**config.mk**
```make
export PLATFORM = asap7
export DESIGN_NAME = place_random_tile
export DESIGN_NICKNAME = d
export VERILOG_FILES = /design/src/rtl/place_random_tile.sv
export SDC_FILE = /design/constraint.sdc
export NUM_CORES = 1
export LEC_CHECK = 0
export ABC_AREA = 1
export BUFFER_PORTS_ARGS = -buffer_cell BUFx3_ASAP7_75t_R
export CAP_MARGIN = 25
export CORE_UTILIZATION = 45
export CORNER = BC
export CTS_CLUSTER_SIZE = 12
export DETAILED_ROUTE_END_ITERATION = 10
export HOLD_SLACK_MARGIN = 10.0
export PLACE_DENSITY = 0.66
export REMOVE_ABC_BUFFERS = 1
export SETUP_SLACK_MARGIN = 5.0
export SLEW_MARGIN = 40
export SYNTH_ARGS = -nofsm -noshare
export SYNTH_HDL_FRONTEND = slang
export SYNTH_SLANG_ARGS = --single-unit
```
**constraint.sdc**
```tcl
# times in ps, capacitances in fF
create_clock -name clk -period 1800 [get_ports clk]
set_input_delay 270 -clock clk [delete_from_list [all_inputs] [get_ports clk]]
set_output_delay 270 -clock clk [all_outputs]
set_load 5 [all_outputs]
```
**src/rtl/place_random_tile.sv**
```systemverilog
// Spawns one 2/4 tile into a uniformly chosen empty cell of an NxN 2048 board.
// Fixed-latency count/pick/place scan driven by a free-running 16-bit LFSR.
module place_random_tile #(
  parameter int          N         = 4,
  parameter int          W         = 12,
  parameter int          FOUR_PROB = 2,
  parameter logic [15:0] SEED      = 16'hACE1
) (
  input  logic                       clk,
  input  logic                       rst,
  input  logic                       start,
  input  logic [1:0]                 tile_sel,
  input  logic [N-1:0][N-1:0][W-1:0] board_in,
  output logic [N-1:0][N-1:0][W-1:0] board_out,
  output logic                       done,
  output logic                       full,
  output logic                       busy,
  output logic [$clog2(N)-1:0]       placed_row,
  output logic [$clog2(N)-1:0]       placed_col
);

  localparam int          RW       = $clog2(N);
  localparam int          CW       = $clog2(N*N+1);
  localparam logic [15:0] SEED_EFF = (SEED == 16'h0000) ? 16'hACE1 : SEED;
  localparam logic [W-1:0] TILE2   = W'(2);
  localparam logic [W-1:0] TILE4   = W'(4);
  localparam logic [RW-1:0] LAST_IDX = RW'(N-1);

  typedef enum logic [2:0] {S_IDLE, S_COUNT, S_PICK, S_PLACE, S_FIN} state_t;

  state_t                      r_state;
  state_t                      w_next;
  logic [15:0]                 r_lfsr;
  logic                        w_fb;
  logic [N-1:0][N-1:0][W-1:0]  r_work;
  logic [N-1:0][N-1:0][W-1:0]  w_work_next;
  logic [N-1:0][N-1:0][W-1:0]  r_board_out;
  logic [1:0]                  r_sel;
  logic [RW-1:0]               r_row;
  logic [RW-1:0]               r_col;
  logic [RW-1:0]               w_row_nx;
  logic [RW-1:0]               w_col_nx;
  logic [CW-1:0]               r_cnt;
  logic [CW-1:0]               w_cnt_final;
  logic [CW-1:0]               r_target;
  logic [CW-1:0]               w_target;
  logic [W-1:0]                r_tile;
  logic [RW-1:0]               r_prow;
  logic [RW-1:0]               r_pcol;
  logic [RW-1:0]               r_row_out;
  logic [RW-1:0]               r_col_out;
  logic                        r_done;
  logic                        r_full;
  logic                        r_busy;
  logic                        w_zero;
  logic                        w_last;
  logic                        w_hit;
  logic                        w_four;

  assign w_fb        = r_lfsr[15] ^ r_lfsr[13] ^ r_lfsr[12] ^ r_lfsr[10];
  assign w_zero      = (r_work[r_row][r_col] == '0);
  assign w_last      = (r_row == LAST_IDX) && (r_col == LAST_IDX);
  assign w_cnt_final = r_cnt + {{(CW-1){1'b0}}, w_zero};
  // Scaling an 8-bit uniform value by cnt keeps the target inside 0..cnt-1.
  assign w_target    = CW'(({{CW{1'b0}}, r_lfsr[15:8]} * {8'd0, r_cnt}) >> 4'd8);
  assign w_four      = (r_sel == 2'b10) ||
                       (((r_sel == 2'b00) || (r_sel == 2'b11)) &&
                        ({1'b0, r_lfsr[3:0]} < 5'(FOUR_PROB)));

  assign board_out  = r_board_out;
  assign done       = r_done;
  assign full       = r_full;
  assign busy       = r_busy;
  assign placed_row = r_row_out;
  assign placed_col = r_col_out;

  // State register
  always_ff @(posedge clk or posedge rst) begin
    if (rst) begin
      r_state <= S_IDLE;
    end else begin
      r_state <= w_next;
    end
  end

  // Next-state logic
  always_comb begin
    w_next = S_IDLE;
    case (r_state)
      S_IDLE: begin
        if (start) w_next = S_COUNT;
        else       w_next = S_IDLE;
      end
      S_COUNT: begin
        if (!w_last)                  w_next = S_COUNT;
        else if (w_cnt_final != '0)   w_next = S_PICK;
        else                          w_next = S_FIN;
      end
      S_PICK:  w_next = S_PLACE;
      S_PLACE: begin
        if (w_last) w_next = S_FIN;
        else        w_next = S_PLACE;
      end
      S_FIN:   w_next = S_IDLE;
      default: w_next = S_IDLE;
    endcase
  end

  // Working-board update, write strobe and row-major scan stepping
  always_comb begin
    w_work_next = r_work;
    w_hit       = 1'b0;
    case (r_state)
      S_IDLE: begin
        if (start) w_work_next = board_in;
        else       w_work_next = r_work;
      end
      S_PLACE: begin
        if (w_zero && (r_cnt == r_target)) begin
          w_hit                     = 1'b1;
          w_work_next[r_row][r_col] = r_tile;
        end else begin
          w_hit = 1'b0;
        end
      end
      default: w_hit = 1'b0;
    endcase
    if (w_last) begin
      w_row_nx = '0;
      w_col_nx = '0;
    end else if (r_col == LAST_IDX) begin
      w_row_nx = r_row + 1'b1;
      w_col_nx = '0;
    end else begin
      w_row_nx = r_row;
      w_col_nx = r_col + 1'b1;
    end
  end

  // Datapath and registered outputs
  always_ff @(posedge clk or posedge rst) begin
    if (rst) begin
      r_lfsr      <= SEED_EFF;
      r_work      <= '0;
      r_board_out <= '0;
      r_sel       <= 2'b00;
      r_row       <= '0;
      r_col       <= '0;
      r_cnt       <= '0;
      r_target    <= '0;
      r_tile      <= '0;
      r_prow      <= '0;
      r_pcol      <= '0;
      r_row_out   <= '0;
      r_col_out   <= '0;
      r_done      <= 1'b0;
      r_full      <= 1'b0;
      r_busy      <= 1'b0;
    end else begin
      r_lfsr <= {r_lfsr[14:0], w_fb};
      r_work <= w_work_next;
      r_busy <= (w_next != S_IDLE);
      r_done <= (w_next == S_FIN);
      // Results land on entry to FIN, so the last-cell write is taken from w_work_next.
      if (w_next == S_FIN) begin
        r_board_out <= w_work_next;
        r_full      <= (r_state == S_COUNT);
        r_row_out   <= w_hit ? r_row : r_prow;
        r_col_out   <= w_hit ? r_col : r_pcol;
      end
      case (r_state)
        S_IDLE: begin
          if (start) begin
            r_sel  <= tile_sel;
            r_cnt  <= '0;
            r_row  <= '0;
            r_col  <= '0;
            r_prow <= '0;
            r_pcol <= '0;
          end
        end
        S_COUNT: begin
          r_cnt <= w_cnt_final;
          r_row <= w_row_nx;
          r_col <= w_col_nx;
        end
        S_PICK: begin
          r_target <= w_target;
          r_tile   <= w_four ? TILE4 : TILE2;
          r_cnt    <= '0;
          r_row    <= '0;
          r_col    <= '0;
        end
        S_PLACE: begin
          if (w_zero) r_cnt <= r_cnt + CW'(1);
          if (w_hit) begin
            r_prow <= r_row;
            r_pcol <= r_col;
          end
          r_row <= w_row_nx;
          r_col <= w_col_nx;
        end
        default: ;
      endcase
    end
  end

endmodule
```
Word-level counts from Yosys, hierarchy flattened

Cells that the tools add are included.

Add/sub/neg operators: 4
Multiply operators: 1
$lt $le $gt $ge: 5
Equality and inequality tests: 12
Mux-type cells: 34
Bitwise logic cells: 3
Reduce and logical (&&, ||, !) cells: 21

Operators with widths:

| kind                 | number |
|---|---|
| $mux W192            | 2 |
| $pmux W192 S2        | 1 |
| $bwmux W192          | 1 |
| $bmux W48 S2         | 1 |
| $demux W48 S2        | 1 |
| $mux W48             | 2 |
| $bmux W12 S2         | 1 |
| $demux W12 S2        | 1 |
| $mux W12             | 2 |
| $pmux W5 S4          | 1 |
| $mux W2              | 7 |
| $mul A8 B5 Y13       | 1 |
| $logic_not A12 Y1    | 1 |
| $mux W3              | 4 |
| $pmux W2 S3          | 2 |
| $pmux W3 S4          | 1 |
| $mux W5              | 2 |
| $eq A2 B2 Y1 const B | 4 |
| $pmux W2 S2          | 2 |
| $eq A3 B2 Y1 const B | 2 |
| $lt A2 B3 Y1 const B | 2 |
| $reduce_and A2 Y1    | 3 |
| $reduce_and A3 Y1    | 2 |
| $reduce_bool A3 Y1   | 2 |
| 20 further kinds     | 32 |

Bits in registers: 442
Output and inout bits: 199
Word-level logic and storage cells: 127

Depth between registers and ports, before layout

Gate-level depths: netlist of run 1.

Depth in word-level cells: 11
Mapped depth: 21

Worst setup path before layout of run 1

No wires, ideal clock.

Path type: input to register
Start point: in start
End point: reg r_board_out (netlist bit board_out[109])
Library setup time: 6.0 ps
Arrival: 427.3 ps
Path slack: 1,366.7 ps
Stages: 8
Buffers on the path: 2
Path through: AND3x1 BUFx2 NOR2x1 BUFx2 AOI22x1 NAND2x1 NAND3x2 NAND2x1

RTL lines:

| element                | RTL line | RTL |
|---|---|---|
| start: declaration     | 11       | `input logic start,` |
| end signal: assignment | 166      | `r_board_out <= w_work_next;` |
| end: declaration       | 37       | `logic [N-1:0][N-1:0][W-1:0] r_board_out;` |

Worst setup path after layout of run 1

Start point: reg r_row[1]
End point: reg r_board_out (netlist bit board_out[82])

Longest elaborated chain between the ends: 11
Elaborated cells on any way between the ends: 23
Those cells by class: 1 x add/sub; 2 x order compare; 2 x eq/ne; 13 x mux; 5 x reduce/logical

Ends and longest elaborated chain:

| element                        | RTL line | RTL |
|---|---|---|
| start: declaration             | 39       | `logic [RW-1:0] r_row;` |
| start signal: assignment       | 184      | `r_row <= w_row_nx;` |
| start signal: assignment       | 200      | `r_row <= w_row_nx;` |
| $bmux W48 S2                   | 61       | `assign w_zero = (r_work[r_row][r_col] == '0);` |
| $mux W48 (implied by the code) | 61       |  |
| $bmux W12 S2                   | 61       |  |
| $mux W12 (implied by the code) | 61       |  |
| $logic_not A12 Y1              | 61       |  |
| $add A5 B1 Y5                  | 63       | `assign w_cnt_final = r_cnt + {{(CW-1){1'b0}}, w_zero};` |
| $reduce_bool A5 Y1             | 96       | `else if (w_cnt_final != '0) w_next = S_PICK;` |
| $mux W3                        | 96       |  |
| $mux W3                        | 95       | `if (!w_last) w_next = S_COUNT;` |
| $pmux W3 S4                    | 89       | `case (r_state)` |
| $eq A3 B3 Y1                   | 165      | `if (w_next == S_FIN) begin` |

Parallel ways exist; a longest one is shown, timed or not. The select of a mux whose other input is x is not followed.
A chain may end at the register's enable or synchronous reset.

==> results of run 1 <==
==> synth_stat cells, drive strengths merged (3+ instances only) <==
master       n
OA21        35
AND2        23
FA          16
INV        381
AOI22       50
NOR2       382
OR2          4
XNOR2        5
BUF        203
AOI21      107
AO22         7
AND3        74
AO32         3
OAI21      354
NAND3      203
DFFASRHQN  431
AO21       205
NAND2      398
XOR2        20
==> final timing paths <==
path / endpoint / start / slack [ps]
min in group asynchronous: board_out[175]$_DFFE_PP0P_ / rst / 204
hold reg to reg: r_lfsr[7]$_DFF_PP1_ / r_lfsr[6]$_DFF_PP1_ / 26
hold / removal: r_lfsr[7]$_DFF_PP1_ / r_lfsr[6]$_DFF_PP1_ / 26
max in group asynchronous: r_lfsr[6]$_DFF_PP1_ / rst / 1343
setup / recovery: board_out[82]$_DFFE_PP0P_ / r_row[1]$_DFFE_PP0P_ / 1124
setup reg to reg: board_out[82]$_DFFE_PP0P_ / r_row[1]$_DFFE_PP0P_ / 1124
==> cell type report <==
cell class                      count  area, sq um
Clock buffer                       43         12.8
Clock inverter                      1        0.379
Fill cell                        4887          434
Inverter                          381         16.9
Multi-Input combinational cell   1900          216
Sequential cell                   431          163
Tap cell                          281         8.19
Tie cell                          431         18.9
Timing Repair Buffer              457         47.3
==> power by group through the flow <==
stage	Sequential, W	Combinational [W]	Clock [W]
floorplan	0.000753	0.00146	0
global placement	0.000736	0.00170	0
detailed placement	0.000736	0.00176	0
CTS	0.000731	0.00176	0.000348
global route	0.000738	0.00187	0.000360
finish	0.000731	0.00180	0.000345
==> layer usage <==
metal / vias to the layer above / GRT usage, % / part of all wire [%]
M7: - / 0 / 0
M6: 0 / 0 / 0
M5: 0 / 2.03 / 2.9
M4: 296 / 3.77 / 10
M3: 1722 / 24.0 / 49
M2: 16275 / 28.8 / 38
M1: 10199 / - / -
==> registers in the layout, indices dropped and copies added, names as in the netlist <==
| name | flops |
|---|---|
| board_out | 192 |
| r_work | 192 |
| r_lfsr | 16 |
| r_cnt | 5 |
| r_target | 5 |
| placed_col | 2 |
| placed_row | 2 |
| r_col | 2 |
| r_pcol | 2 |
| r_prow | 2 |
| r_row | 2 |
| r_sel | 2 |
| r_state | 2 |
| r_tile | 2 |
| busy | 1 |
| done | 1 |
| full | 1 |
==> worst reg2reg max path, delay by kind of cell (launching register included) <==
| kind | cells | stage delay [ps] |
|---|---|---|
| and+or+nand+nor | 10 | 217 |
| buffers and inverters | 5 | 208 |
| AOI/OAI and AO/OA | 5 | 125 |
| DFF | 1 | 111 |
==> per-stage QoR <==
stage               power, W  hold slack [ps]  setup slack [ps]  cell area [sq um]  setup TNS, ps
finish               0.00288             26.3              1124                483              0
global route         0.00297             28.5              1088                483              0
CTS                  0.00284             25.8              1133                478              0
detailed placement   0.00249             31.8              1136                465              0
global placement     0.00244             31.6              1080                461              0
floorplan            0.00222             30.8             -2942                414        -582460
==> kinds of logic after synthesis <==
kind of cell             count (synthesis)  share of synthesized area (%)
other                                    1                         0.0105
AO/OA/AOI/OAI                          767                           20.4
AND/OR/NAND/NOR                       1091                           29.6
adder cells (fa/ha/maj)                 17                          0.818
XOR/XNOR                                25                          0.965
buffers and inverters                  584                           8.87
flip-flops                             431                           39.3
==> out/metrics.yaml, run 1 <==
run:
  cap_violations: 0
setup_path:
  path_class: "flip-flop to flip-flop"
  crit_family: "simple AND/OR/NAND/NOR gates"
  reg2reg_depth: 20
  critPathSlowestCell: "DFFASRHQNx1"
  worstPathCellList: "INVx5 > NOR2x1 > OAI21x1 > NAND2x1 > OAI21x1 > NAND2x1 > NOR2x1 > NAND2x1 > NOR2x2 > NAND2x2 > NOR2x1 > AOI21x1 > NOR2x1 > AOI21x1 > BUFx6f > BUFx6f > BUFx16f > BUFx3 > OAI21x1 > NAND2x1"
  arrival_ps: 732
  crit_fanout: 45
  cpPeakStageDelay_ps: 111
  crit_path_start_kind: "flip-flop"
  end_kind: "flip-flop"
  path_depth: 20
  worst-path-buf-inv: 5
  required_ps: 1856
clocking:
  cts_tree: "built"
  cts_buffers: 41
  clkLatencyLatePin_ps: 77
  cts-htree-levels: 2
  postCtsSetupRepairBufs: 0
  clk_pin_slew_ps: 10
  cts-resized-gates: 0
  root_buffer: "BUFx8"
  ctsHoldBuffers: 0
  clock_sinks: 431
  cts_buffer_depth: 3
layout:
  final_core_util_pct: 52.7
  syn_to_final_growth_pct: 16.4
  final_cell_mix: "431 x DFFASRHQNx1, 431 x TIEHIx1, 412 x BUFx3"
  stdcell_count: 3925
  num_antenna_cells: 0
  drive_gt1_share_pct: 19.4
  nets: 3856
global_routing:
  grt_pass1_wl_um: 15600
  grt-ovfl-total: 0
  grt_max_degree: 111
  track_usage_pct: 11.9
  grt_pass1_vias: 25916
routing:
  drtIter0Drc: 634
  route.m4.wl_um: 1100
  drtAntennaViolNets: 0
  wire_per_inst_um: 2.69
  vias: 28492
  routed_wl_um: 10600
  via_per_inst: 7.26
  first_pass_iters: 6
  drcViolationCount: 0
  wl_m3_um: 5150
  drt-m2-wl_um: 4010
logic_synthesis:
  syn-cell-area_sq_um: 415
  synth-seq-area-share_pct: 39.3
  avgSynthCellArea_sq_um: 0.142
  yosysUniqueCellTypes: 43
  synthFlopType: "DFFASRHQNx1"
  synthArstFlopShare_pct: 100
  ys.warnings.count: 1
  synth_top_area_share_pct: 39.3
  synthTopCellsByArea: "DFFASRHQNx1 39%, OAI21x1 9.9%, NAND2x1 8.3%"
  post_synth_inst_count: 2916
  yosysTopAreaCell: "DFFASRHQNx1"
  ys_seq_elements: 431
floorplan:
  die_height_um: 32.4
  initial_core_util_pct: 45.3
  ios: 396
  rows: 112
  core_sq_um: 918
  die_w_um: 32.4
  die-area_sq_um: 1050
status:
  status: "completed"
timing:
  drv_slew: 0
  period_share_pct: 37.6
  rsz0062_at_grt: "false"
  period_minus_slack_ps: 676
  setup_viol: 0
  final_hold_viol_count: 0
  tightest_slew_ps: 211
  relSlewSlack_pct: 34.1
  skew_ps: 11.1
  fmax_ghz: 1.48
pwr:
  switching_power_w: 0.00149
  ir_drop_uv: 2770
  p_leak_nw: 260
  p_clk_share_pct: 12.0
  p_per_area_nw_per_um2: 5960
  swShare_pct: 51.6
  p_comb_share_pct: 62.6
  p_int_w: 0.00139
  p_seq_share_pct: 25.4
place:
  dp.cells: 3865
  dpl.hpwl_um: 7670
  gp_congestion: 0.584
  io_buffers: 395
hold_path:
  hp-class: "flip-flop to flip-flop"
  whs_path_depth: 1
(Power assumes the default switching activity.)
==> inputs of run 2 (changes only) <==
--- a/config.mk
+++ b/config.mk
@@ -5,7 +5,7 @@
 export SDC_FILE = /design/constraint.sdc
 export NUM_CORES = 1
 export LEC_CHECK = 0
-export ABC_AREA = 1
+export ABC_AREA = 0
 export BUFFER_PORTS_ARGS = -buffer_cell BUFx3_ASAP7_75t_R
 export CAP_MARGIN = 25
 export CORE_UTILIZATION = 45
@@ -13,7 +13,7 @@
 export CTS_CLUSTER_SIZE = 12
 export DETAILED_ROUTE_END_ITERATION = 10
 export HOLD_SLACK_MARGIN = 10.0
-export PLACE_DENSITY = 0.66
+export PLACE_DENSITY = 0.69
 export REMOVE_ABC_BUFFERS = 1
 export SETUP_SLACK_MARGIN = 5.0
 export SLEW_MARGIN = 40
==> constraint.sdc (replaced) <==
# times in ps, capacitances in fF
create_clock -name clk -period 616 [get_ports clk]
set_input_delay 92.4 -clock clk [delete_from_list [all_inputs] [get_ports clk]]
set_output_delay 92.4 -clock clk [all_outputs]
set_load 5 [all_outputs]
==> run 2 against run 1 <==
  * Synthesized area down 18%
  * Synthesized cell count down 18%
  * Setup slack worse by 990 ps
==> out/metrics.yaml, run 2 <==
status:
  status: "completed"
setup_path:
  r2r_start: "r_row[0]$_DFFE_PP0P_"
  crit_path_start_kind: "flip-flop"
  crit_fanout: 85
  path_class: "flip-flop to flip-flop"
  setup.worst_path.start: "r_row[0]$_DFFE_PP0P_"
  cpPeakStageDelay_ps: 48
  worstPathCellList: "BUFx6f > OA211x2 > OA33x2 > AO32x1 > OR3x1 > OR4x2 > BUFx6f > BUFx16f > BUFx16f > AND4x1 > AOI21x1"
  r2r_end: "board_out[93]$_DFFE_PP0P_"
  r2r_slack_ps: 129
  critPathSlowestCell: "OA211x2"
  required_ps: 670
  end_kind: "flip-flop"
  arrival_ps: 541
  reg2reg_depth: 11
timing:
  drv_slew: 0
  tightest_slew_ps: 239
  final_hold_viol_count: 0
  skew_ps: 8.67
  setup_viol: 0
  period_minus_slack_ps: 487
  rsz0062_at_grt: "false"
  period_share_pct: 79.1
  hold_slack_ps: 29.8
  relSlewSlack_pct: 25.2
  fmax_ghz: 2.05
pwr:
  p_per_area_nw_per_um2: 13900
  ir_drop_uv: 5110
  p_leak_nw: 200
clocking:
  cts-resized-gates: 0
  cts-htree-levels: 2
  root_buffer: "BUFx8"
  clk_pin_slew_ps: 10
  cts_tree: "built"
  cts_buffers: 41
  cts_buffer_depth: 3
  clock_sinks: 431
  ctsHoldBuffers: 0
  clkLatencyLatePin_ps: 74
  postCtsSetupRepairBufs: 0
routing:
  routed_wl_um: 8670
  drtAntennaViolNets: 0
  vias: 25039
  drcViolationCount: 0
  first_pass_iters: 4
  via_per_inst: 7.48
  drtIter0Drc: 660
  wire_per_inst_um: 2.59
layout:
  multi_input_area_sq_um: 138
  num_antenna_cells: 0
  num-fill-cells: 3938
  nets: 3308
  final_common_cell: "INVx1"
  final_cell_mix: "469 x INVx1, 431 x DFFASRHQNx1, 431 x TIEHIx1"
  drive_gt1_share_pct: 22.5
  syn_to_final_growth_pct: 18.5
  ff_latch_area_sq_um: 163
  fin_area_sq_um: 402
logic_synthesis:
  syn-cell-area_sq_um: 339
  ys.warnings.count: 1
  synthTopCellsByArea: "DFFASRHQNx1 48%, AND4x1 7.0%, NOR2x1 6.2%"
  yosysMostFrequentCell: "INVx1"
  synth-seq-area-share_pct: 48.2
  synth_top_area_share_pct: 48.2
  synthArstFlopShare_pct: 100
  avgSynthCellArea_sq_um: 0.142
  synth_common_cells: "470 x INVx1, 431 x DFFASRHQNx1, 239 x NOR2x1"
  yosysTopAreaCell: "DFFASRHQNx1"
  ys_seq_elements: 431
  synthFlopType: "DFFASRHQNx1"
  yosysUniqueCellTypes: 40
  post_synth_inst_count: 2382
global_routing:
  grt_pass1_vias: 23225
  grt-ovfl-total: 0
  grt_pass1_wl_um: 13000
  grt_max_degree: 138
  track_usage_pct: 11.8
place:
  place_area_sq_um: 387
  io_buffers: 395
  gp_congestion: 0.585
  dpl.hpwl_um: 6040
floorplan:
  die_w_um: 29.4
  die_height_um: 29.4
  rows: 101
  core_sq_um: 747
  initial_core_util_pct: 45.4
  ios: 396
  die-area_sq_um: 867
hold_path:
  whs_path_depth: 1
  min_to: "r_lfsr[5]$_DFF_PP1_"
  hp-class: "flip-flop to flip-flop"
  hp-start: "r_lfsr[4]$_DFF_PP0_"
run:
  cap_violations: 0
[run 2: cell families (layout without fill, tap and decap cells)]
family	after synthesis	in the layout	share of synthesized area, %
AOI/OAI and AO/OA	570	570	19.8
xor gates and xnor gates	25	25	1.18
adders and majority gates	23	23	1.23
buffers and inverters	662	946	11.0
DFF	431	431	48.2
other	1	431	0.0129
and+or+nand+nor	670	670	18.6
[run 2: area by class of cell]
| type | count | share of cell area (%) |
|---|---|---|
| flip-flops and latches | 431 | 40.7 |
| multi-input cells | 1288 | 34.4 |
| repair buffers | 430 | 10.0 |
| inverters | 472 | 5.15 |
| tie cells | 431 | 4.69 |
| clock buffers | 42 | 3.11 |
| well taps | 253 | 1.84 |
| clock inverters | 2 | 0.0726 |
[run 2: metrics by stage]
step	utilization (%)	total power, W	setup WS [ps]	TNS, ps	instances
global placement	51.7	0.00456	134	0	3297
CTS	53.5	0.00557	133	0	3343
floorplan	-	0.00421	-834	-365640	2622
finish	53.8	0.00558	129	0	3349
detailed placement	51.8	0.00459	137	0	3299
global route	53.8	0.00574	113	0	3349
[run 2: worst max-delay path by stage]
| stage | endpoint | depth (start not counted) |
|---|---|---|
| finish | board_out[93]$_DFFE_PP0P_ | 11 |
| global route | r_target[2]$_DFFE_PP0P_ | 13 |
| global placement | r_target[2]$_DFFE_PP0P_ | 13 |
| floorplan | board_out[109]$_DFFE_PP0P_ | 8 |
| CTS | r_target[2]$_DFFE_PP0P_ | 13 |
| detailed placement | r_target[2]$_DFFE_PP0P_ | 13 |
[run 2: routing by layer]
metal,up-vias,wire length [um],global-route usage [%]
M7,-,9,0.110
M6,2,0,0
M5,2,356,2.97
M4,343,902,2.92
M3,1868,4310,24.3
M2,14025,3100,27.8
M1,8799,-,-
[run 2: worst max-delay path: cells and delay by family, from the launching register on]
kind                   cells  cell delay, ps
AOI/OAI and AO/OA          4             117
buffers and inverters      4             112
and+or+nand+nor            3             104
DFF                        1              47
[run 2: where the power goes]
group          internal (W)  leakage (nW)  switching (W)  total (W)
sequential          0.00171          52.2       0.000351    0.00206
combinational       0.00101           135        0.00152    0.00253
clock              0.000575          12.8       0.000408   0.000983
==> inputs of run 3 (changes only) <==
--- a/config.mk
+++ b/config.mk
@@ -5,7 +5,7 @@
 export SDC_FILE = /design/constraint.sdc
 export NUM_CORES = 1
 export LEC_CHECK = 0
-export ABC_AREA = 0
+export ABC_AREA = 1
 export BUFFER_PORTS_ARGS = -buffer_cell BUFx3_ASAP7_75t_R
 export CAP_MARGIN = 25
 export CORE_UTILIZATION = 45
@@ -13,7 +13,7 @@
 export CTS_CLUSTER_SIZE = 12
 export DETAILED_ROUTE_END_ITERATION = 10
 export HOLD_SLACK_MARGIN = 10.0
-export PLACE_DENSITY = 0.69
+export PLACE_DENSITY = 0.66
 export REMOVE_ABC_BUFFERS = 1
 export SETUP_SLACK_MARGIN = 5.0
 export SLEW_MARGIN = 40
==> constraint.sdc (replaced) <==
# times in ps, capacitances in fF
create_clock -name clk -period 476 [get_ports clk]
set_input_delay 71.4 -clock clk [delete_from_list [all_inputs] [get_ports clk]]
set_output_delay 71.4 -clock clk [all_outputs]
set_load 5 [all_outputs]
==> run 3 against run 2 <==
  * Register-to-register slack got worse by 110 ps
  * Critical path depth grew 8
  * Clock power grew 32%
  * Largest cell class is now multi-input combinational cells
  * Clock-buffer cell count increased by 1
==> out/metrics.yaml, run 3 (synthesis gave the netlist of run 1 again) <==
pwr:
  ir_drop_uv: 7220
  p_total_w: 0.0107
  p_int_w: 0.00513
  p_clk_share_pct: 12.2
  p_comb_share_pct: 62.1
  p_leak_nw: 258
  switching_power_w: 0.00557
  p_per_area_nw_per_um2: 22000
  swShare_pct: 52.1
  p_seq_share_pct: 25.7
hold_path:
  hp-start: "board_in[14]"
  whs_path_depth: 3
  min_to: "r_work[14]$_DFF_PP0_"
  hp-class: "input port to flip-flop"
global_routing:
  grt_max_degree: 89
  track_usage_pct: 12.0
  grt-ovfl-total: 0
  grt_pass1_wl_um: 15700
  grt_pass1_vias: 26231
floorplan:
  rows: 112
  die_height_um: 32.4
  initial_core_util_pct: 45.3
  ios: 396
  die_w_um: 32.4
  die-area_sq_um: 1050
  core_sq_um: 918
routing:
  drcViolationCount: 0
  first_pass_iters: 4
  vias: 28820
  drtIter0Drc: 564
  wire_per_inst_um: 2.62
  routed_wl_um: 10500
  drtAntennaViolNets: 0
  via_per_inst: 7.19
timing:
  fin_tns_setup_ps: 0
  skew_ps: 9.19
  period_minus_slack_ps: 454
  final_hold_viol_count: 0
  fmax_ghz: 2.20
  period_share_pct: 95.3
  relSlewSlack_pct: 33.2
  fin_ws_ps: 22.5
  tightest_slew_ps: 214
  rsz0062_at_grt: "false"
  setup_viol: 0
  drv_slew: 0
clocking:
  cts_buffer_depth: 3
  cts_buffers: 41
  clock_sinks: 431
  root_buffer: "BUFx8"
  postCtsSetupRepairBufs: 0
  cts-htree-levels: 2
  cts_tree: "built"
  clkLatencyLatePin_ps: 75
  clk_pin_slew_ps: 11
setup_path:
  arrival_ps: 508
  required_ps: 531
  crit_path_start_kind: "flip-flop"
  path_class: "flip-flop to flip-flop"
  crit_fanout: 31
  end_kind: "flip-flop"
  reg2reg_depth: 19
  r2r_end: "board_out[133]$_DFFE_PP0P_"
  r2r_start: "r_row[0]$_DFFE_PP0P_"
  r2r_slack_ps: 22
layout:
  syn_to_final_growth_pct: 16.8
  final_cell_mix: "450 x BUFx3, 431 x DFFASRHQNx1, 431 x TIEHIx1"
  final_common_cell: "BUFx3"
  drive_gt1_share_pct: 21.2
  stdcell_count: 4006
  num_antenna_cells: 0
  nets: 3937
  final_core_util_pct: 52.9
status:
  status: "completed"
place:
  dp_slack_ps: 42.5
  gp_congestion: 0.579
  dp.cells: 3912
  io_buffers: 395
  dpl.hpwl_um: 7870
run:
  cap_violations: 0
==> run 3: cell types whose count changed in the layout (fill, tap and decap cells not counted), moves of 98 or more <==
cell     change
OAI21x1    +345
NAND3x1    +111
INVx1       -98
NAND2x1    +344
AND4x1     -233
NOR2x1     +139
==> run 3: power by group through the flow <==
stage / Clock (W) / Sequential, W / Combinational [W]
floorplan: 0 / 0.00284 / 0.00475
finish: 0.00130 / 0.00275 / 0.00664
global placement: 0 / 0.00277 / 0.00661
global route: 0.00136 / 0.00278 / 0.00691
CTS: 0.00131 / 0.00275 / 0.00664
detailed placement: 0 / 0.00277 / 0.00662
==> run 3: worst max-delay path by stage <==
stage | from | endpoint | slack (ps) | cells past startpoint
floorplan | r_row[0]$_DFFE_PP0P_ | board_out[100]$_DFFE_PP0P_ | -4266 | 5
global placement | r_row[0]$_DFFE_PP0P_ | board_out[176]$_DFFE_PP0P_ | 42 | 19
detailed placement | r_row[1]$_DFFE_PP0P_ | board_out[179]$_DFFE_PP0P_ | 43 | 18
CTS | r_row[1]$_DFFE_PP0P_ | board_out[176]$_DFFE_PP0P_ | 38 | 18
global route | r_row[0]$_DFFE_PP0P_ | board_out[179]$_DFFE_PP0P_ | 9 | 19
finish | r_row[0]$_DFFE_PP0P_ | board_out[133]$_DFFE_PP0P_ | 22 | 19
==> run 3: area by class of cell <==
| cell class | count | area, sq um |
|---|---|---|
| fill | 4897 | 432 |
| multi-input combinational | 1900 | 215 |
| sequential | 431 | 163 |
| timing repair buffer | 538 | 49.4 |
| tie | 431 | 18.9 |
| inverter | 381 | 16.9 |
| clock buffer | 43 | 12.8 |
| tap | 281 | 8.19 |
| clock inverter | 1 | 0.379 |
==> run 3: repair_timing <==
item / in CTS / in global routing
gates resized for setup: 0 / 2
endpoints found under the setup margin: 0 / 3
endpoints found under the hold margin: 53 / 1
hold buffers: 46 / 1
==> run 3: layer usage <==
layer  wire length, um  global-route usage (%)  up-vias  share of wire, %
M1                   -                       -    10361                 -
M2                3940                    28.9    16496                37
M3                5210                    24.4     1660                50
M4                1060                    3.40      303                10
M5                 297                    1.94        0               2.8
M6                   0                       0        0                 0
M7                   0                       0        -                 0
==> run 3: metrics by stage <==
stage | hold slack (ps) | cell area [sq um]
after floorplan | 30.8 | 414
final | 15.4 | 485
after CTS | 10.0 | 484
after global routing | 10.1 | 485
after global placement | 31.0 | 468
after detailed placement | 31.5 | 468
==> run 3: worst max-delay path, cell delays in order, from the launching register on <==
cell,delay [ps]
DFFASRHQNx1,54
BUFx6f,28
BUFx6f,25
NOR2x1,19
OAI21x1,14
AOI21x1,14
NOR2x1,15
NAND2x1,14
NOR2x1,18
NAND2x1,15
NOR2x1,10
NAND2x1,17
OAI21x1,13
INVx1,14
NOR2x1,12
AOI21x1,19
BUFx3,25
BUFx6f,29
OAI21x1,13
NAND2x1,11
